$ cat config.mk
export PLATFORM = ihp-sg13g2
export DESIGN_NAME = mem_stage
export DESIGN_NICKNAME = d
export VERILOG_FILES = /design/src/rtl/mem_stage.sv
export SDC_FILE = /design/constraint.sdc
export NUM_CORES = 1
export LEC_CHECK = 0
export CORE_ASPECT_RATIO = 1.25
export CORE_MARGIN = 35
export CORE_UTILIZATION = 45
export CTS_CLUSTER_SIZE = 5
export DETAILED_ROUTE_END_ITERATION = 6
export DONT_BUFFER_PORTS = 1
export GPL_TIMING_DRIVEN = 0
export MAX_ROUTING_LAYER = Metal4
export PLACE_DENSITY = 0.63
export SYNTH_ARGS = -nofsm -noshare
export SYNTH_HDL_FRONTEND = slang
export SYNTH_SLANG_ARGS = --single-unit
$ cat constraint.sdc
create_clock -name clock -period 1.6 [get_ports clock]
set_input_delay 0.4 -clock clock [delete_from_list [all_inputs] [get_ports clock]]
set_output_delay 0.4 -clock clock [all_outputs]
set_load 0.05 [all_outputs]
$ cat src/rtl/mem_stage.sv
// mem_stage: memory-access pipeline stage of the 8-bit processor.
// It accepts the execute-stage bundle and runs loads/stores against data
// memory over a req/ack handshake, stalling upstream while one is open.
// It turns jumps into a one-cycle pc_load pulse and registers the
// write-back bundle for the next stage.
// Optional feature: define MEM_TIMEOUT_EN to abort a transaction that has
// not been acked within TIMEOUT_CYCLES WAIT cycles and raise sticky mem_err.
//
// Memory handshake: mem_req rises the cycle after a memory bundle is
// accepted. mem_we, mem_addr and mem_wdata are stable for as long as mem_req
// is high. The transaction completes on the rising edge where mem_req=1 and
// mem_ack=1 are sampled together; mem_rdata must be valid in that cycle.
// mem_ack may already be high in the first mem_req cycle. mem_ack is ignored
// while no request is open. A reset may drop mem_req mid-transaction.
module mem_stage #(
  parameter int TIMEOUT_CYCLES = 16
) (
  input  logic       clock,
  input  logic       reset_n,
  input  logic       valid_in,
  input  logic       WRMem,
  input  logic       WMMem,
  input  logic       RMMem,
  input  logic       NEQMem,
  input  logic       JMem,
  input  logic       JCMem,
  input  logic       zeroOut,
  input  logic [7:0] acOutValue,
  input  logic [7:0] ulaJumpOut,
  input  logic [7:0] rs,
  input  logic [1:0] rdOut,
  output logic       stall_o,
  output logic       pc_load,
  output logic [7:0] pc_target,
  output logic       mem_req,
  output logic       mem_we,
  output logic [7:0] mem_addr,
  output logic [7:0] mem_wdata,
  input  logic [7:0] mem_rdata,
  input  logic       mem_ack,
  output logic       wb_valid,
  output logic       wb_wr,
  output logic [1:0] wb_rd,
  output logic [7:0] wb_data,
  output logic       mem_err,
  output logic       dbg_state
);

  localparam logic ST_IDLE = 1'b0;
  localparam logic ST_WAIT = 1'b1;

  // The counter is 8 bits wide, so the limit must fit in 1..255.
  if (TIMEOUT_CYCLES < 1 || TIMEOUT_CYCLES > 255) begin : g_bad_timeout
    $error("mem_stage: TIMEOUT_CYCLES must be in 1..255");
  end

  logic       state_q, state_d;
  logic       mem_req_q, mem_req_d;
  logic       mem_we_q, mem_we_d;
  logic [7:0] mem_addr_q, mem_addr_d;
  logic [7:0] mem_wdata_q, mem_wdata_d;
  logic       pc_load_q, pc_load_d;
  logic [7:0] pc_target_q, pc_target_d;
  logic       wb_valid_q, wb_valid_d;
  logic       wb_wr_q, wb_wr_d;
  logic [1:0] wb_rd_q, wb_rd_d;
  logic [7:0] wb_data_q, wb_data_d;
  // Bundle fields kept across WAIT; the saved ALU result lives in mem_addr_q.
  logic [1:0] sv_rd_q, sv_rd_d;
  logic       sv_wr_q, sv_wr_d;
  logic       sv_load_q, sv_load_d;

  logic is_mem;
  logic taken;

`ifdef MEM_TIMEOUT_EN
  localparam logic [7:0] TMO_LAST = 8'(TIMEOUT_CYCLES - 1);
  logic [7:0] tmo_cnt_q, tmo_cnt_d;
  logic       mem_err_q, mem_err_d;
`endif

  assign is_mem = RMMem | WMMem;
  // NEQMem selects the polarity: 0 jumps on zero, 1 jumps on non-zero.
  assign taken  = JMem | (JCMem & (zeroOut ^ NEQMem));

  // Next-state and output-register logic for the IDLE/WAIT controller.
  always_comb begin
    state_d     = state_q;
    mem_req_d   = mem_req_q;
    mem_we_d    = mem_we_q;
    mem_addr_d  = mem_addr_q;
    mem_wdata_d = mem_wdata_q;
    pc_load_d   = 1'b0;
    pc_target_d = pc_target_q;
    wb_valid_d  = 1'b0;
    wb_wr_d     = wb_wr_q;
    wb_rd_d     = wb_rd_q;
    wb_data_d   = wb_data_q;
    sv_rd_d     = sv_rd_q;
    sv_wr_d     = sv_wr_q;
    sv_load_d   = sv_load_q;
`ifdef MEM_TIMEOUT_EN
    tmo_cnt_d   = tmo_cnt_q;
    mem_err_d   = mem_err_q;
`endif
    case (state_q)
      ST_IDLE: begin
        if (valid_in) begin
          if (taken) begin
            pc_load_d   = 1'b1;
            pc_target_d = ulaJumpOut;
          end
          if (is_mem) begin
            state_d     = ST_WAIT;
            mem_req_d   = 1'b1;
            mem_we_d    = WMMem;
            mem_addr_d  = acOutValue;
            mem_wdata_d = rs;
            sv_rd_d     = rdOut;
            sv_wr_d     = WRMem;
            // A bundle with both read and write set is a plain store.
            sv_load_d   = ~WMMem;
`ifdef MEM_TIMEOUT_EN
            tmo_cnt_d   = 8'd0;
`endif
          end else begin
            wb_valid_d = 1'b1;
            wb_wr_d    = WRMem;
            wb_rd_d    = rdOut;
            wb_data_d  = acOutValue;
          end
        end
      end
      ST_WAIT: begin
        if (mem_ack) begin
          state_d    = ST_IDLE;
          mem_req_d  = 1'b0;
          wb_valid_d = 1'b1;
          wb_wr_d    = sv_wr_q;
          wb_rd_d    = sv_rd_q;
          wb_data_d  = sv_load_q ? mem_rdata : mem_addr_q;
        end
`ifdef MEM_TIMEOUT_EN
        else if (tmo_cnt_q == TMO_LAST) begin
          // Abort: retire the bundle without a register write and flag it.
          state_d    = ST_IDLE;
          mem_req_d  = 1'b0;
          wb_valid_d = 1'b1;
          wb_wr_d    = 1'b0;
          wb_rd_d    = sv_rd_q;
          mem_err_d  = 1'b1;
          tmo_cnt_d  = tmo_cnt_q + 8'd1;
        end else begin
          tmo_cnt_d  = tmo_cnt_q + 8'd1;
        end
`endif
      end
      default: state_d = ST_IDLE;
    endcase
  end

  // State and output registers with asynchronous active-low reset.
  always_ff @(posedge clock or negedge reset_n) begin
    if (!reset_n) begin
      state_q     <= ST_IDLE;
      mem_req_q   <= 1'b0;
      mem_we_q    <= 1'b0;
      mem_addr_q  <= 8'h00;
      mem_wdata_q <= 8'h00;
      pc_load_q   <= 1'b0;
      pc_target_q <= 8'h00;
      wb_valid_q  <= 1'b0;
      wb_wr_q     <= 1'b0;
      wb_rd_q     <= 2'd0;
      wb_data_q   <= 8'h00;
      sv_rd_q     <= 2'd0;
      sv_wr_q     <= 1'b0;
      sv_load_q   <= 1'b0;
    end else begin
      state_q     <= state_d;
      mem_req_q   <= mem_req_d;
      mem_we_q    <= mem_we_d;
      mem_addr_q  <= mem_addr_d;
      mem_wdata_q <= mem_wdata_d;
      pc_load_q   <= pc_load_d;
      pc_target_q <= pc_target_d;
      wb_valid_q  <= wb_valid_d;
      wb_wr_q     <= wb_wr_d;
      wb_rd_q     <= wb_rd_d;
      wb_data_q   <= wb_data_d;
      sv_rd_q     <= sv_rd_d;
      sv_wr_q     <= sv_wr_d;
      sv_load_q   <= sv_load_d;
    end
  end

`ifdef MEM_TIMEOUT_EN
  // Timeout counter and sticky error flag; mem_err clears only on reset.
  always_ff @(posedge clock or negedge reset_n) begin
    if (!reset_n) begin
      tmo_cnt_q <= 8'd0;
      mem_err_q <= 1'b0;
    end else begin
      tmo_cnt_q <= tmo_cnt_d;
      mem_err_q <= mem_err_d;
    end
  end
  assign mem_err = mem_err_q;
`else
  assign mem_err = 1'b0;
`endif

  // Upstream holds while a memory bundle is offered or a request is open.
  assign stall_o = ((state_q == ST_IDLE) & valid_in & is_mem) |
                   ((state_q == ST_WAIT) & ~mem_ack);

  assign pc_load   = pc_load_q;
  assign pc_target = pc_target_q;
  assign mem_req   = mem_req_q;
  assign mem_we    = mem_we_q;
  assign mem_addr  = mem_addr_q;
  assign mem_wdata = mem_wdata_q;
  assign wb_valid  = wb_valid_q;
  assign wb_wr     = wb_wr_q;
  assign wb_rd     = wb_rd_q;
  assign wb_data   = wb_data_q;
  assign dbg_state = state_q;

endmodule

$ cat ihp-sg13g2_excerpts/config.mk
# From ihp-sg13g2/config.mk (excerpt)
# The design's config.mk overrides what is set with ?=.
export DONT_USE_CELLS += \
sg13g2_lgcp_1 \
sg13g2_sighold \
sg13g2_slgcp_1 \
sg13g2_dfrbp_2
export CORE_MARGIN ?= 17.5
export PLACE_DENSITY ?= 0.65
export MIN_ROUTING_LAYER    ?= Metal2
export MAX_ROUTING_LAYER    ?= Metal5
$ cat ihp-sg13g2_excerpts/tech.lef
# From ihp-sg13g2/lef/sg13g2_tech.lef (excerpt)
LAYER Metal1
  TYPE ROUTING ;
  DIRECTION HORIZONTAL ;
  PITCH 0.42 ;
  WIDTH 0.16 ;
END Metal1
LAYER Metal2
  TYPE ROUTING ;
  DIRECTION VERTICAL ;
  PITCH 0.48 ;
  WIDTH 0.20 ;
END Metal2
LAYER Metal3
  TYPE ROUTING ;
  DIRECTION HORIZONTAL ;
  PITCH 0.42 ;
  WIDTH 0.20 ;
END Metal3
LAYER Metal4
  TYPE ROUTING ;
  DIRECTION VERTICAL ;
  PITCH 0.48 ;
  WIDTH 0.20 ;
END Metal4
LAYER Metal5
  TYPE ROUTING ;
  DIRECTION HORIZONTAL ;
  PITCH 0.42 ;
  WIDTH 0.20 ;
END Metal5
# From ihp-sg13g2/lef/sg13g2_stdcell.lef (excerpt)
SITE CoreSite
  CLASS CORE ;
  SIZE 0.48 BY 3.78 ;
END CoreSite
$ cat ihp-sg13g2_excerpts/setRC.tcl
# From ihp-sg13g2/setRC.tcl (excerpt)
# kohm/um and pF/um, for estimates until the routed wires are extracted.
set_layer_rc -layer Metal2 -resistance 2.53519E-03 -capacitance 1.69121E-04
set_layer_rc -layer Metal3 -resistance 1.54329E-03 -capacitance 1.82832E-04
set_layer_rc -layer Metal4 -resistance 6.31424E-04 -capacitance 1.66454E-04
set_layer_rc -layer Metal5 -resistance 6.84051E-04 -capacitance 8.57431E-05
set_wire_rc -signal -resistance 2.07259E-03 -capacitance 1.73072E-04
set_wire_rc -clock -resistance 2.48603E-03 -capacitance 1.44812E-04
$ cat ihp-sg13g2_excerpts/cells.lib
/* An excerpt, not the whole library; the values are those that the flow read. It holds, for a
   selection of cell families, the type with the most total area after synthesis of run 1. It also
   covers part of the worst setup path after layout of run 1. Delay tables are given for some arcs
   of that path. The other tables are samples, cut to their first index points. Other cells,
   attributes and tables are omitted. */
/* ihp-sg13g2/lib/sg13g2_stdcell_typ_1p20V_25C.lib */
library (sg13g2_stdcell_typ_1p20V_25C) {
  delay_model : table_lookup;
  capacitive_load_unit (1,pf);
  leakage_power_unit : "1pW";
  time_unit : "1ns";
  voltage_unit : "1V";
  nom_temperature : 25;
  nom_voltage : 1.2;
  operating_conditions (sg13g2_stdcell_typ_1p20V_25C) {
    process : 1;
    temperature : 25;
    voltage : 1.2;
  }
  power_lut_template (POWER_7x7ds1) {
    variable_1 : input_transition_time;
    variable_2 : total_output_net_capacitance;
  }
  lu_table_template (TIMING_DELAY_7x7ds1) {
    variable_1 : input_net_transition;
    variable_2 : total_output_net_capacitance;
  }
  power_lut_template (passive_POWER_7x1ds1) {
    variable_1 : input_transition_time;
  }
  cell (sg13g2_a221oi_1) {
    area : 14.5152;
    cell_leakage_power : 157.856;
    pin (Y) {
      direction : "output";
      function : "!((A1*A2)+(B1*B2)+C1)";
    }
    pin (A1) {
      direction : "input";
      capacitance : 0.00296655;
    }
    pin (A2) {
      direction : "input";
      capacitance : 0.00300247;
    }
    pin (B1) {
      direction : "input";
      capacitance : 0.00292453;
    }
    pin (B2) {
      direction : "input";
      capacitance : 0.00302059;
    }
    pin (C1) {
      direction : "input";
      capacitance : 0.0028559;
    }
  }
  cell (sg13g2_dfrbpq_1) {
    area : 48.9888;
    cell_leakage_power : 510.516;
    pin (Q) {
      direction : "output";
      function : "IQ";
    }
    pin (CLK) {
      direction : "input";
      capacitance : 0.00276968;
      internal_power () {
        rise_power (passive_POWER_7x1ds1) {
          index_1 ("0.0186, 0.0966, 0.174");
          values ( \
            "0.0110468, 0.0106605, 0.0106869" \
          );
        }
      }
    }
    pin (D) {
      direction : "input";
      capacitance : 0.00141962;
    }
    pin (RESET_B) {
      direction : "input";
      capacitance : 0.00508666;
    }
    ff (IQ,IQN) {
      clear : "RESET_B'";
      clocked_on : "CLK";
      next_state : "D";
    }
  }
  cell (sg13g2_dfrbpq_2) {
    area : 50.8032;
    pin (Q) {
      direction : "output";
      function : "IQ";
      timing () {
        related_pin : "CLK";
        timing_sense : non_unate;
        timing_type : rising_edge;
        cell_fall (TIMING_DELAY_7x7ds1) {
          index_1 ("0.0186, 0.0966, 0.174, 0.3294, 0.6408, 1.263, 2.5074");
          index_2 ("0.001, 0.0468, 0.078, 0.1296, 0.216, 0.36, 0.6");
          values ( \
            "0.166796, 0.229169, 0.264228, 0.321604, 0.417295, 0.576601, 0.841756", \
            "0.204373, 0.266674, 0.301771, 0.359087, 0.454836, 0.614001, 0.879566", \
            "0.229688, 0.291984, 0.327085, 0.384473, 0.480137, 0.639458, 0.904642", \
            "0.266348, 0.328652, 0.363775, 0.42114, 0.516847, 0.676008, 0.941281", \
            "0.317347, 0.379652, 0.414753, 0.472102, 0.567793, 0.727, 0.992259", \
            "0.386113, 0.448498, 0.483598, 0.540978, 0.636648, 0.795895, 1.06114", \
            "0.47277, 0.535037, 0.570129, 0.627507, 0.723248, 0.882508, 1.14765" \
          );
        }
      }
    }
    pin (CLK) {
      direction : "input";
      capacitance : 0.00277906;
    }
    pin (D) {
      direction : "input";
      capacitance : 0.00142328;
    }
    pin (RESET_B) {
      direction : "input";
      capacitance : 0.00513072;
    }
    ff (IQ,IQN) {
      clear : "RESET_B'";
      clocked_on : "CLK";
      next_state : "D";
    }
  }
  cell (sg13g2_mux2_1) {
    area : 18.144;
    cell_leakage_power : 246.339;
    pin (X) {
      direction : "output";
      function : "(!S*A0)+(S*A1)";
      internal_power () {
        related_pin : "S";
        rise_power (POWER_7x7ds1) {
          index_1 ("0.0186, 0.0966");
          index_2 ("0.001, 0.0234, 0.039");
          values ( \
            "0.00907677, 0.00945737, 0.00948487", \
            "0.00898543, 0.00934673, 0.00940513" \
          );
        }
      }
    }
    pin (A0) {
      direction : "input";
      capacitance : 0.00278055;
    }
    pin (A1) {
      direction : "input";
      capacitance : 0.00288461;
    }
    pin (S) {
      direction : "input";
      capacitance : 0.00505031;
    }
  }
  cell (sg13g2_nand4_1) {
    area : 10.8864;
    cell_leakage_power : 91.5718;
    pin (Y) {
      direction : "output";
      function : "!(A*B*C*D)";
    }
    pin (A) {
      direction : "input";
      capacitance : 0.00287103;
    }
    pin (B) {
      direction : "input";
      capacitance : 0.00301034;
    }
    pin (C) {
      direction : "input";
      capacitance : 0.00302907;
    }
    pin (D) {
      direction : "input";
      capacitance : 0.00299934;
    }
  }
  cell (sg13g2_o21ai_1) {
    area : 9.072;
    pin (Y) {
      direction : "output";
      function : "!((A1+A2)*B1)";
      timing () {
        related_pin : "A2";
        timing_sense : negative_unate;
        timing_type : combinational;
        cell_rise (TIMING_DELAY_7x7ds1) {
          index_1 ("0.0186, 0.0966, 0.174, 0.3294, 0.6408, 1.263, 2.5074");
          index_2 ("0.001, 0.0234, 0.039, 0.0648, 0.108, 0.18, 0.3");
          values ( \
            "0.0584838, 0.216364, 0.323736, 0.501108, 0.797254, 1.29094, 2.11355", \
            "0.0878974, 0.251992, 0.359716, 0.537206, 0.834034, 1.32767, 2.1505", \
            "0.108542, 0.286795, 0.394957, 0.572486, 0.869307, 1.3633, 2.186", \
            "0.138326, 0.351492, 0.466028, 0.646014, 0.942668, 1.43697, 2.25916", \
            "0.182284, 0.454787, 0.590403, 0.787454, 1.09313, 1.58775, 2.4096", \
            "0.246029, 0.602823, 0.773941, 1.01491, 1.36082, 1.8818, 2.7062", \
            "0.341258, 0.812032, 1.03885, 1.34698, 1.78162, 2.39048, 3.28783" \
          );
        }
      }
    }
    pin (A1) {
      direction : "input";
      capacitance : 0.00337155;
    }
    pin (A2) {
      direction : "input";
      capacitance : 0.0033406;
    }
    pin (B1) {
      direction : "input";
      capacitance : 0.00320963;
    }
  }
}
# [The excerpt's cells in the synthesized netlist of run 1]
[synth_cells_by_type] cell_type="dfrbpq_1" n=44 area_um2=2155.5
[synth_cells_by_type] cell_type="mux2_1" n=19 area_um2=344.7
[synth_cells_by_type] cell_type="nand4_1" n=16 area_um2=174.2
[synth_cells_by_type] cell_type="a221oi_1" n=11 area_um2=159.7
[synth_cells_by_type] cell_type="o21ai_1" n=2 area_um2=18.1
[synth_cells_by_type] cell_type="types not in the excerpt (23)" n=125 area_um2=1206.3
[synth_cells_by_type] cell_type="total" n=217 area_um2=4058.5

# [Worst setup path after layout of run 1, arc by arc]
# Loads are pin plus wire capacitance. Wire resistance can move a delay away from a plain table lookup.
[layout_launch] path_type="reg-to-output" launch_clock_arrival_ns=0.2269
[layout_path_arcs] cell_type="dfrbpq_2" pins="CLK -> Q" edge_in_out="rise -> fall" input_wire_delay_ns=0.0000 input_transition_ns=0.0436 fanout=7 output_load_pF=0.0843 cell_delay_ns=0.2815
[layout_path_arcs] cell_type="nand2b_2" pins="A_N -> Y" edge_in_out="fall -> fall" input_wire_delay_ns=0.0008 input_transition_ns=0.1362 fanout=2 output_load_pF=0.0153 cell_delay_ns=0.1684
[layout_path_arcs] cell_type="buf_8" pins="A -> X" edge_in_out="fall -> fall" input_wire_delay_ns=0.0002 input_transition_ns=0.0598 fanout=2 output_load_pF=0.0080 cell_delay_ns=0.0852
[layout_path_arcs] cell_type="o21ai_1" pins="A2 -> Y" edge_in_out="fall -> rise" input_wire_delay_ns=0.0001 input_transition_ns=0.0202 fanout=2 output_load_pF=0.0639 cell_delay_ns=0.4939
[layout_path_end] t_arrival_ns=1.2595 t_required_ns=1.2000 path_slack_ns=-0.0595

==> results of run 1 <==
[Yosys cell counts]
cell type	number	area, µm²
sg13g2_dfrbpq_1	44	2160
sg13g2_mux2_1	19	345
sg13g2_nand2_1	17	123
sg13g2_nand4_1	16	174
sg13g2_a21oi_1	12	109
sg13g2_a221oi_1	11	160
sg13g2_inv_1	9	49.0
sg13g2_nand2b_1	9	81.6
sg13g2_a22oi_1	8	86.8
sg13g2_and3_1	8	102
sg13g2_nand3_1	8	72.6
sg13g2_nor2b_1	8	72.6
sg13g2_or3_1	8	102
sg13g2_buf_1	6	43.5
sg13g2_buf_2	6	54.4
sg13g2_nor3_1	6	54.4
sg13g2_nor2_1	5	36.3
sg13g2_buf_8	3	70.8
sg13g2_a21o_1	2	25.4
sg13g2_buf_4	2	29.0
sg13g2_nor2_2	2	21.8
sg13g2_o21ai_1	2	18.1
sg13g2_nand2b_2	1	14.5
sg13g2_nor2b_2	1	12.7
sg13g2_or2_1	1	9.07
sg13g2_tielo	1	7.26
sg13g2_xnor2_1	1	14.5
sg13g2_xor2_1	1	14.5
[worst max-delay path, delay by kind of cell (launching register included)]
family	cells	cell delay, ps
flops	1	280
buf+inv	1	90
compound gates	1	490
simple gates	1	170
[routing by layer]
layer | track usage (%) | wire, µm | up-vias | part of all wire (%)
Metal1 | - | - | 883 | -
Metal2 | 13.0 | 5810 | 803 | 55
Metal3 | 8.47 | 4690 | 32 | 44
Metal4 | 0 | 134 | 0 | 1.3
Metal5 | - | 0 | - | 0
[worst min path at each step]
stage               slack, ps         to  cells past startpoint
finish                    230  sv_load_q                      1
global route              220  sv_load_q                      1
CTS                       220  sv_load_q                      1
detailed placement        300   wb_rd[1]                      2
global placement          300   wb_rd[0]                      2
floorplan                 290   wb_rd[0]                      2
[flip-flops by register name (all words and copies together), names as in the netlist]
name       cells
wb_wr          1
mem_req        1
pc_target      8
sv_rd_q        2
wb_valid       1
sv_load_q      1
sv_wr_q        1
dbg_state      1
mem_addr       8
wb_rd          2
pc_load        1
mem_wdata      8
mem_we         1
wb_data        8
[power by group through the flow]
stage                     clock network [mW]  logic [mW]  registers [mW]
after global placement                     0       0.406            2.49
after global routing                   0.526       0.493            2.50
after floorplan                            0       0.350            2.39
final                                  0.466       0.447            2.45
after CTS                              0.483       0.446            2.48
after detailed placement                   0       0.435            2.49
[cell type report]
class / instances / area [µm²] / area share, %
plain buffers: 16 / 189 / 4.31
clock buffers: 9 / 131 / 2.99
clock inverters: 4 / 21.8 / 0.498
inverters: 9 / 49.0 / 1.12
multi-input cells: 146 / 1650 / 37.7
flip-flops and latches: 44 / 2160 / 49.3
tie cells: 1 / 7.26 / 0.166
repair buffers: 21 / 172 / 3.94
[cell families after synthesis]
logic type             share of synthesized area [%]
XOR/XNOR                                       0.715
buffers and inverters                           6.08
AND/OR/NAND/NOR                                 21.6
multiplexers                                    8.49
flip-flops                                      53.1
other                                          0.179
AO/OA/AOI/OAI                                   9.83
[what timing repair did]
action / in CTS / in global routing
setup endpoints to repair: 2 / 17
pin swaps: 1 / 0
setup buffers: 4 / 0
gates resized for setup: 4 / 2
==> impl_table.tex, run 1 <==
\begin{tabular}{lr}
\hline
Metric & Value \\
\hline
\multicolumn{2}{l}{\textbf{Status}} \\
\quad Run status & complete, but fails checks \\
\quad Failing checks & setup timing \\
\multicolumn{2}{l}{\textbf{Clock network}} \\
\quad Latest clock arrival within the worst-skew pair & 230 ps \\
\quad Number of sinks driven by the clock tree & 44 \\
\quad Hold-fix buffer count after cts & 0 \\
\quad Clock tree from TritonCTS & built \\
\quad Reg clk slew, reported paths & 50 ps \\
\quad Clock root buffer & sg13g2\_buf\_4 \\
\quad Total CTS buffers & 9 \\
\quad Clock buffer depth & 2 \\
\quad CTS H-tree depth & 3 \\
\multicolumn{2}{l}{\textbf{Placed design}} \\
\quad Placed instance area & 0.00418 mm² \\
\quad Post-Place Setup Slack & -221 ps \\
\quad Final HPWL DP & 8380 µm \\
\quad Buffers added on ports & 0 \\
\quad Cell count after placement & 234 \\
\quad Final Wtd Congestion & 0.654 \\
\multicolumn{2}{l}{\textbf{Cells and area}} \\
\quad Antenna cell count & 0 \\
\quad Fraction of layout cells with a size suffix above 1 & 10.8\% \\
\quad Most frequent standard cell in the layout excluding fill and tap cells & sg13g2\_dfrbpq\_1 \\
\quad Area grow syn2layout & 7.82\% \\
\quad Fill count & 498 \\
\quad Nets & 293 \\
\quad Post-route non-filler standard cell count & 250 \\
\quad Final cell utilization of the core & 50.8\% \\
\quad Area of all placed cells without fillers & 0.00438 mm² \\
\quad Most frequent cells in the layout & sg13g2\_dfrbpq\_1, sg13g2\_buf\_1, sg13g2\_mux2\_1 \\
\multicolumn{2}{l}{\textbf{STA}} \\
\quad Number of hold-slack violations in the final timing report & 0 \\
\quad Number of max-fanout violations in the final report & 0 \\
\quad Final slew viol count & 0 \\
\quad Sum of negative setup slack & -59.5 ps \\
\quad Final critical-path required period & 1660 ps \\
\quad Worst-Margin Slew & 642 ps \\
\quad Setup repair after global routing missed its margin & yes \\
\quad Worst hold slack across all endpoints & 235 ps \\
\quad Crit path setup slack, layout & -59.5 ps \\
\quad Portion of the clock cycle consumed by the worst path in the final layout & 104\% \\
\quad Relative slew slack & 74.4\% \\
\quad Achievable Freq & 0.603 GHz \\
\quad Max Clock Skew & 5.97 ps \\
\quad Total of endpoints with negative setup slack in the final report & 1 \\
\multicolumn{2}{l}{\textbf{Power and ir drop}} \\
\quad Combinational share of power & 13.3\% \\
\quad Cell internal power dissipation & 2.31 mW \\
\quad Switching share of total power & 31.5\% \\
\quad Part of the total power dissipated in sequential elements & 72.9\% \\
\quad Power Dens Cells & 769 mW/mm² \\
\quad Reported leakage power & 286 nW \\
\quad Switching power summed over all nets & 1.06 mW \\
\quad Maximum resistive drop on vdd & 4.01 mV \\
\quad Design Power & 3.37 mW \\
\quad Share of power burned in the clock network & 13.9\% \\
\multicolumn{2}{l}{\textbf{Worst setup path}} \\
\quad Launch instance of the worst register-to-register path & dbg\_state \\
\quad Startpoint type of the worst setup path & flip-flop \\
\quad Launching element of the worst setup path & dbg\_state \\
\quad Internal reg-to-reg setup slack & 160 ps \\
\quad Sort of element at the end of the critical path & output port \\
\quad Worst path arrival time & 1260 ps \\
\quad Required time of the critical path & 1200 ps \\
\quad Worst Reg-to-Reg Cells & 8 \\
\quad Endpoint of the lowest-slack register-to-register path & mem\_addr[4] \\
\quad CP max stage cell & sg13g2\_o21ai\_1 \\
\quad Stage delay of the slowest cell on the critical path & 490 ps \\
\quad Critical path type & flip-flop to output port \\
\quad Max Fanout on Critical Path & 7 \\
\quad Cell-by-cell trace of the critical path & nand2b\_2 > buf\_8 > o21ai\_1 \\
\quad Endpoint of the most critical setup path & stall\_o \\
\multicolumn{2}{l}{\textbf{Synthesis}} \\
\quad Post-synthesis sequential element count & 44 \\
\quad Post-synth cell types & 28 \\
\quad Warnings from Yosys & 1 \\
\quad Post-synthesis sequential area ratio & 53.1\% \\
\quad Netlist area before placement & 0.00406 mm² \\
\quad Average instance area after synthesis & 18.7 µm² \\
\quad Post-synthesis net count & 262 \\
\quad Number of standard cells after synthesis & 217 \\
\multicolumn{2}{l}{\textbf{Worst hold path}} \\
\quad Min-delay src & WMMem \\
\quad Hold Path Class & input port to flip-flop \\
\multicolumn{2}{l}{\textbf{Routing}} \\
\quad Wire per inst & 42.5 µm \\
\quad Number of design rule violations left after detail routing & 0 \\
\quad Ratio of routed vias to standard cells & 6.87 \\
\quad Aggregate routed wire length & 10600 µm \\
\quad DRC marker count from the first detailed-route iteration & 83 \\
\quad Antenna-violating nets left & 0 \\
\quad DRT Pass-1 Iters & 4 \\
\quad Count of vias placed by the detailed router & 1718 \\
\multicolumn{2}{l}{\textbf{Die}} \\
\quad Tapcells & 0 \\
\quad Floorplan Core Area & 0.00862 mm² \\
\quad I/O pin cnt & 87 \\
\quad Number of standard-cell rows in the floorplan & 27 \\
\quad Horizontal die dimension & 155 µm \\
\quad Initial standard-cell utilization of the core & 47.1\% \\
\quad Die footprint & 0.0273 mm² \\
\quad Vertical die dimension & 176 µm \\
\multicolumn{2}{l}{\textbf{Global routing}} \\
\quad Gr usage total & 7.27\% \\
\quad First-pass GRT wire length & 15100 µm \\
\quad Overflow left after global routing & 0 \\
\quad Initial antenna violation count & 0 \\
\quad Pin count of the biggest net entering global routing & 45 \\
\quad Vias in the first global route & 1779 \\
\multicolumn{2}{l}{\textbf{Flow run}} \\
\quad Max-cap check violation count & 0 \\
\hline
\end{tabular}
Power figures use the tool's default switching activity.
==> run 2, diff against run 1 <==
Settings changed: CTS_BUF_LIST set to sg13g2_buf_8.
==> run 2 against run 1 <==
The flow still finishes with violations (setup timing). Sequential cell count did not move. Clock power rose by 52%. Worst setup slack improved by 56 ps. Clock-buffer cell count did not move. Non-clock buffer count did not move. Wire length barely moved. Combinational power barely moved. Global-route usage barely moved. Register-to-register slack barely moved. Highest routed layer unchanged. Critical path depth rose by 1. Sequential share of layout area fell by 0.90 points. Critical path type is now input port to output port. Via count rose by 1.3%.
==> impl_table.tex, run 2 (same netlist as run 1, synthesis figures left out) <==
\begin{tabular}{lr}
\hline
Metric & Value \\
\hline
\multicolumn{2}{l}{\textbf{Status}} \\
\quad Run status & complete, but fails checks \\
\quad Failing checks & setup timing \\
\multicolumn{2}{l}{\textbf{STA}} \\
\quad Crit path setup slack, layout & -3.21 ps \\
\quad Achievable Freq & 0.624 GHz \\
\quad Worst hold slack across all endpoints & 297 ps \\
\quad Max Clock Skew & 2.88 ps \\
\quad Sum of negative setup slack & -3.21 ps \\
\quad Final slew viol count & 0 \\
\quad Number of max-fanout violations in the final report & 0 \\
\quad Setup repair after global routing missed its margin & yes \\
\quad Worst-Margin Slew & 642 ps \\
\quad Total of endpoints with negative setup slack in the final report & 1 \\
\quad Number of hold-slack violations in the final timing report & 0 \\
\quad Final critical-path required period & 1600 ps \\
\quad Relative slew slack & 74.4\% \\
\quad Portion of the clock cycle consumed by the worst path in the final layout & 100\% \\
\multicolumn{2}{l}{\textbf{Cells and area}} \\
\quad Fraction of layout cells with a size suffix above 1 & 10.8\% \\
\quad Final cell utilization of the core & 51.7\% \\
\quad Most frequent cells in the layout & sg13g2\_dfrbpq\_1, sg13g2\_buf\_1, sg13g2\_mux2\_1 \\
\quad Antenna cell count & 0 \\
\quad Area of all placed cells without fillers & 0.00446 mm² \\
\quad Area grow syn2layout & 9.83\% \\
\quad Most frequent standard cell in the layout excluding fill and tap cells & sg13g2\_dfrbpq\_1 \\
\quad Post-route non-filler standard cell count & 250 \\
\quad Nets & 293 \\
\multicolumn{2}{l}{\textbf{Routing}} \\
\quad Antenna-violating nets left & 0 \\
\quad Wire per inst & 42.5 µm \\
\quad Aggregate routed wire length & 10600 µm \\
\quad DRT Pass-1 Iters & 4 \\
\quad DRC marker count from the first detailed-route iteration & 132 \\
\quad Ratio of routed vias to standard cells & 6.96 \\
\quad Count of vias placed by the detailed router & 1740 \\
\quad Number of design rule violations left after detail routing & 0 \\
\multicolumn{2}{l}{\textbf{Global routing}} \\
\quad Vias in the first global route & 1782 \\
\quad GR Util Metal3 & 8.18\% \\
\quad Grt Metal4 use & 0\% \\
\quad Most heavily used metal layer in global routing & Metal2 \\
\quad Initial antenna violation count & 0 \\
\quad Overflow left after global routing & 0 \\
\quad Gr usage total & 7.23\% \\
\quad Metal2 layer usage reported by global route & 13.3\% \\
\quad First-pass GRT wire length & 15000 µm \\
\quad Pin count of the biggest net entering global routing & 45 \\
\multicolumn{2}{l}{\textbf{Worst setup path}} \\
\quad Endpoint of the lowest-slack register-to-register path & mem\_addr[4] \\
\quad Launch instance of the worst register-to-register path & dbg\_state \\
\quad Internal reg-to-reg setup slack & 160 ps \\
\quad Max Fanout on Critical Path & 8 \\
\quad Worst path arrival time & 1200 ps \\
\quad Startpoint type of the worst setup path & input port \\
\quad Worst Reg-to-Reg Cells & 8 \\
\quad Sort of element at the end of the critical path & output port \\
\quad Critical path type & input port to output port \\
\quad Required time of the critical path & 1200 ps \\
\multicolumn{2}{l}{\textbf{Clock network}} \\
\quad Number of sinks driven by the clock tree & 44 \\
\quad Hold-fix buffer count after cts & 0 \\
\quad Clock root buffer & sg13g2\_buf\_8 \\
\quad Total CTS buffers & 9 \\
\quad CTS H-tree depth & 3 \\
\quad Clock buffer depth & 2 \\
\quad Reg clk slew, reported paths & 30 ps \\
\quad Clock tree from TritonCTS & built \\
\quad Latest clock arrival within the worst-skew pair & 170 ps \\
\multicolumn{2}{l}{\textbf{Flow run}} \\
\quad Max-cap check violation count & 0 \\
\multicolumn{2}{l}{\textbf{Placed design}} \\
\quad Final Wtd Congestion & 0.654 \\
\quad Final HPWL DP & 8380 µm \\
\quad Buffers added on ports & 0 \\
\quad Cell count after placement & 234 \\
\quad Placed instance area & 0.00418 mm² \\
\multicolumn{2}{l}{\textbf{Die}} \\
\quad Number of standard-cell rows in the floorplan & 27 \\
\quad Initial standard-cell utilization of the core & 47.1\% \\
\quad Floorplan Core Area & 0.00862 mm² \\
\quad I/O pin cnt & 87 \\
\quad Tapcells & 0 \\
\quad Die footprint & 0.0273 mm² \\
\quad Horizontal die dimension & 155 µm \\
\quad Vertical die dimension & 176 µm \\
\multicolumn{2}{l}{\textbf{Power and ir drop}} \\
\quad Reported leakage power & 284 nW \\
\quad Power Dens Cells & 811 mW/mm² \\
\quad Maximum resistive drop on vdd & 4.77 mV \\
\multicolumn{2}{l}{\textbf{Worst hold path}} \\
\quad Worst Hold Endpoint & sv\_load\_q \\
\quad Hold Path Class & input port to flip-flop \\
\quad Hold Path Stages & 1 \\
\quad Min-delay src & WMMem \\
\hline
\end{tabular}
## run 2: timing repair
| item | 4_1_cts | 5_1_grt |
|---|---|---|
| setup buffers | 4 | 0 |
| pin swaps | 1 | 0 |
| setup endpoints to repair | 2 | 17 |
| resized for setup | 4 | 2 |
| gates cloned | 0 | 0 |
## run 2: how the worst max path moves through the flow
stage / slack (ps) / from / end / cells past startpoint
after detailed placement: -220 / dbg_state / stall_o / 4
after global placement: -80 / dbg_state / stall_o / 3
after CTS: -20 / dbg_state / stall_o / 3
after floorplan: 140 / dbg_state / stall_o / 3
after global routing: -60 / dbg_state / stall_o / 3
final: -3 / RMMem / stall_o / 4
## run 2: critical path: stages
cell and delay (ps):
sg13g2_nor2_2 40, sg13g2_buf_2 80, sg13g2_buf_1 140, sg13g2_o21ai_1 540
## run 2: through the flow
stage               power (mW)  setup slack [ps]
detailed placement        2.93              -221
floorplan                 2.74               136
CTS                       3.66             -20.2
global placement          2.90             -77.8
global route              3.76             -55.1
finish                    3.61             -3.21
## run 2: area by class of cell
cell class,count,area (µm²)
plain buffers,16,189
clock inverters,4,21.8
repair buffers,21,172
fillers,493,4160
clock buffers,9,212
flip-flops and latches,44,2160
multi-input cells,146,1650
inverters,9,49.0
tie cells,1,7.26
## run 2: routing by layer
metal,routed length (µm),part of all wire (%)
Metal2,5850,55
Metal3,4680,44
Metal4,98,0.92
Metal5,0,0
## run 2: power breakdown
group	switching [mW]	internal, mW	total, mW
clock	0.285	0.421	0.706
combinational	0.201	0.246	0.447
sequential	0.611	1.85	2.46
total	1.10	2.52	3.61
==> run 3, diff against run 2 <==
--- a/config.mk
+++ b/config.mk
@@ -7,2 +7,3 @@
 export LEC_CHECK = 0
+export ABC_AREA = 0
 export CORE_ASPECT_RATIO = 1.25
@@ -11,3 +12,3 @@
 export CTS_BUF_LIST = sg13g2_buf_8
-export CTS_CLUSTER_SIZE = 5
+export CTS_CLUSTER_SIZE = 6
 export DETAILED_ROUTE_END_ITERATION = 6
==> constraint.sdc (replaced) <==
create_clock -name clock -period 1.6 [get_ports clock]
set_input_delay 0.24 -clock clock [delete_from_list [all_inputs] [get_ports clock]]
set_output_delay 0.24 -clock clock [all_outputs]
set_load 0.05 [all_outputs]
==> run 3 against run 2 <==
The run now ends clean. Cell count down 0.80%. Register-to-register slack worse by 30 ps. Worst setup slack better by 79 ps. Clock skew is essentially flat. Fmax rose by 5.2%. Critical path type is now flip-flop to output port. Largest power group unchanged. Power shrank 0.28%. Sequential cell count did not move. Combinational power is 1% lower. Clock-buffer cell count stayed put.
==> impl_table.tex, run 3 (same netlist as run 1, synthesis figures left out) <==
\begin{tabular}{lr}
\hline
Metric & Value \\
\hline
\multicolumn{2}{l}{\textbf{Global routing}} \\
\quad Initial antenna violation count & 0 \\
\quad GR Util Metal3 & 8.13\% \\
\quad Gr usage total & 7.21\% \\
\quad Most heavily used metal layer in global routing & Metal2 \\
\quad Grt Metal4 use & 0\% \\
\quad Metal2 layer usage reported by global route & 13.3\% \\
\quad First-pass GRT wire length & 15000 µm \\
\quad Overflow left after global routing & 0 \\
\quad Pin count of the biggest net entering global routing & 45 \\
\quad Vias in the first global route & 1775 \\
\multicolumn{2}{l}{\textbf{Clock network}} \\
\quad Clock root buffer & sg13g2\_buf\_8 \\
\quad Total CTS buffers & 9 \\
\quad Clock tree from TritonCTS & built \\
\quad CTS H-tree depth & 3 \\
\quad Clock buffer depth & 2 \\
\quad Hold-fix buffer count after cts & 0 \\
\quad Reg clk slew, reported paths & 30 ps \\
\quad Latest clock arrival within the worst-skew pair & 170 ps \\
\quad Number of sinks driven by the clock tree & 44 \\
\multicolumn{2}{l}{\textbf{Power and ir drop}} \\
\quad Power Dens Cells & 814 mW/mm² \\
\quad Reported leakage power & 285 nW \\
\quad Maximum resistive drop on vdd & 4.46 mV \\
\multicolumn{2}{l}{\textbf{Die}} \\
\quad I/O pin cnt & 87 \\
\quad Die footprint & 0.0273 mm² \\
\quad Tapcells & 0 \\
\quad Number of standard-cell rows in the floorplan & 27 \\
\quad Horizontal die dimension & 155 µm \\
\quad Floorplan Core Area & 0.00862 mm² \\
\quad Vertical die dimension & 176 µm \\
\quad Initial standard-cell utilization of the core & 47.1\% \\
\multicolumn{2}{l}{\textbf{Placed design}} \\
\quad Cell count after placement & 234 \\
\quad Buffers added on ports & 0 \\
\quad Final Wtd Congestion & 0.654 \\
\quad Final HPWL DP & 8380 µm \\
\multicolumn{2}{l}{\textbf{STA}} \\
\quad Final critical-path required period & 1520 ps \\
\quad Portion of the clock cycle consumed by the worst path in the final layout & 95.3\% \\
\quad Worst hold slack across all endpoints & 136 ps \\
\quad Number of hold-slack violations in the final timing report & 0 \\
\quad Worst-Margin Slew & 651 ps \\
\quad Total of endpoints with negative setup slack in the final report & 0 \\
\quad Max Clock Skew & 2.94 ps \\
\quad Relative slew slack & 74.0\% \\
\quad Setup repair after global routing missed its margin & no \\
\quad Final slew viol count & 0 \\
\quad Number of max-fanout violations in the final report & 0 \\
\quad Achievable Freq & 0.656 GHz \\
\multicolumn{2}{l}{\textbf{Routing}} \\
\quad Ratio of routed vias to standard cells & 6.90 \\
\quad DRC marker count from the first detailed-route iteration & 97 \\
\quad Wire per inst & 42.8 µm \\
\quad DRT Pass-1 Iters & 4 \\
\quad Count of vias placed by the detailed router & 1711 \\
\quad Antenna-violating nets left & 0 \\
\quad Aggregate routed wire length & 10600 µm \\
\quad Number of design rule violations left after detail routing & 0 \\
\multicolumn{2}{l}{\textbf{Cells and area}} \\
\quad Most frequent cells in the layout & sg13g2\_dfrbpq\_1, sg13g2\_buf\_1, sg13g2\_mux2\_1 \\
\quad Register area & 0.00216 mm² \\
\quad Fraction of layout cells with a size suffix above 1 & 10.1\% \\
\quad Most frequent standard cell in the layout excluding fill and tap cells & sg13g2\_dfrbpq\_1 \\
\quad Multi-input logic area & 0.00165 mm² \\
\quad Nets & 291 \\
\quad Post-route non-filler standard cell count & 248 \\
\quad Antenna cell count & 0 \\
\quad Fill count & 493 \\
\quad Area grow syn2layout & 9.16\% \\
\multicolumn{2}{l}{\textbf{Worst setup path}} \\
\quad Required time of the critical path & 1360 ps \\
\quad Internal reg-to-reg setup slack & 130 ps \\
\quad Max Fanout on Critical Path & 8 \\
\quad Worst path arrival time & 1280 ps \\
\quad Critical path type & flip-flop to output port \\
\quad Startpoint type of the worst setup path & flip-flop \\
\quad Sort of element at the end of the critical path & output port \\
\multicolumn{2}{l}{\textbf{Worst hold path}} \\
\quad Hold Path Class & input port to flip-flop \\
\multicolumn{2}{l}{\textbf{Status}} \\
\quad Run status & finished clean \\
\multicolumn{2}{l}{\textbf{Flow run}} \\
\quad Max-cap check violation count & 0 \\
\hline
\end{tabular}
[run 3: worst paths after layout]
check,startpoint,to,cells past startpoint
min reg2reg,sv_rd_q[1],wb_rd[1],2
max in group asynchronous,reset_n,mem_addr[6],0
max reg2reg,dbg_state,mem_addr[4],7
min in group asynchronous,reset_n,mem_wdata[6],0
max,dbg_state,stall_o,3
min,WMMem,sv_load_q,1
[run 3: power by group]
part,internal (mW),switching [mW]
combinational,0.242,0.199
clock,0.421,0.282
sequential,1.85,0.610
[run 3: stage by stage]
step	setup WS, ps	power, mW	cell area (µm²)	setup TNS, ps	util [%]
2_1_floorplan	256	2.74	4060	0	-
3_3_place_gp	32.0	2.90	4060	0	47.1
3_5_place_dp	-115	2.93	4180	-176	48.5
4_1_cts	25.6	3.65	4440	0	51.5
5_1_grt	1.69	3.76	4430	0	51.4
6_report	75.8	3.60	4430	0	51.4
[run 3: final cells by class]
| type | count | share of cell area (%) |
|---|---|---|
| plain buffers | 16 | 4.26 |
| clock buffers | 9 | 4.79 |
| clock inverters | 4 | 0.491 |
| inverters | 9 | 1.11 |
| multi-input cells | 146 | 37.2 |
| flip-flops and latches | 44 | 48.7 |
| tie cells | 1 | 0.164 |
| repair buffers | 19 | 3.28 |
[run 3: per-layer routing]
layer / wire length, µm / up-vias / share of wire, %
Metal5: 0 / - / 0
Metal4: 183 / 0 / 1.7
Metal3: 4630 / 33 / 44
Metal2: 5810 / 798 / 55
Metal1: - / 880 / -
[run 3: worst max-delay path: stages, from the launching register on]
cell             delay, ps
sg13g2_dfrbpq_2        270
sg13g2_nand2b_2        190
sg13g2_buf_4           120
sg13g2_o21ai_1         520
[run 3: repair_timing]
item                       CTS  global route
setup endpoints to repair    2             1
gates resized for setup      3             0
pin swaps                    1             1
setup buffers                2             0
cloned                       0             0
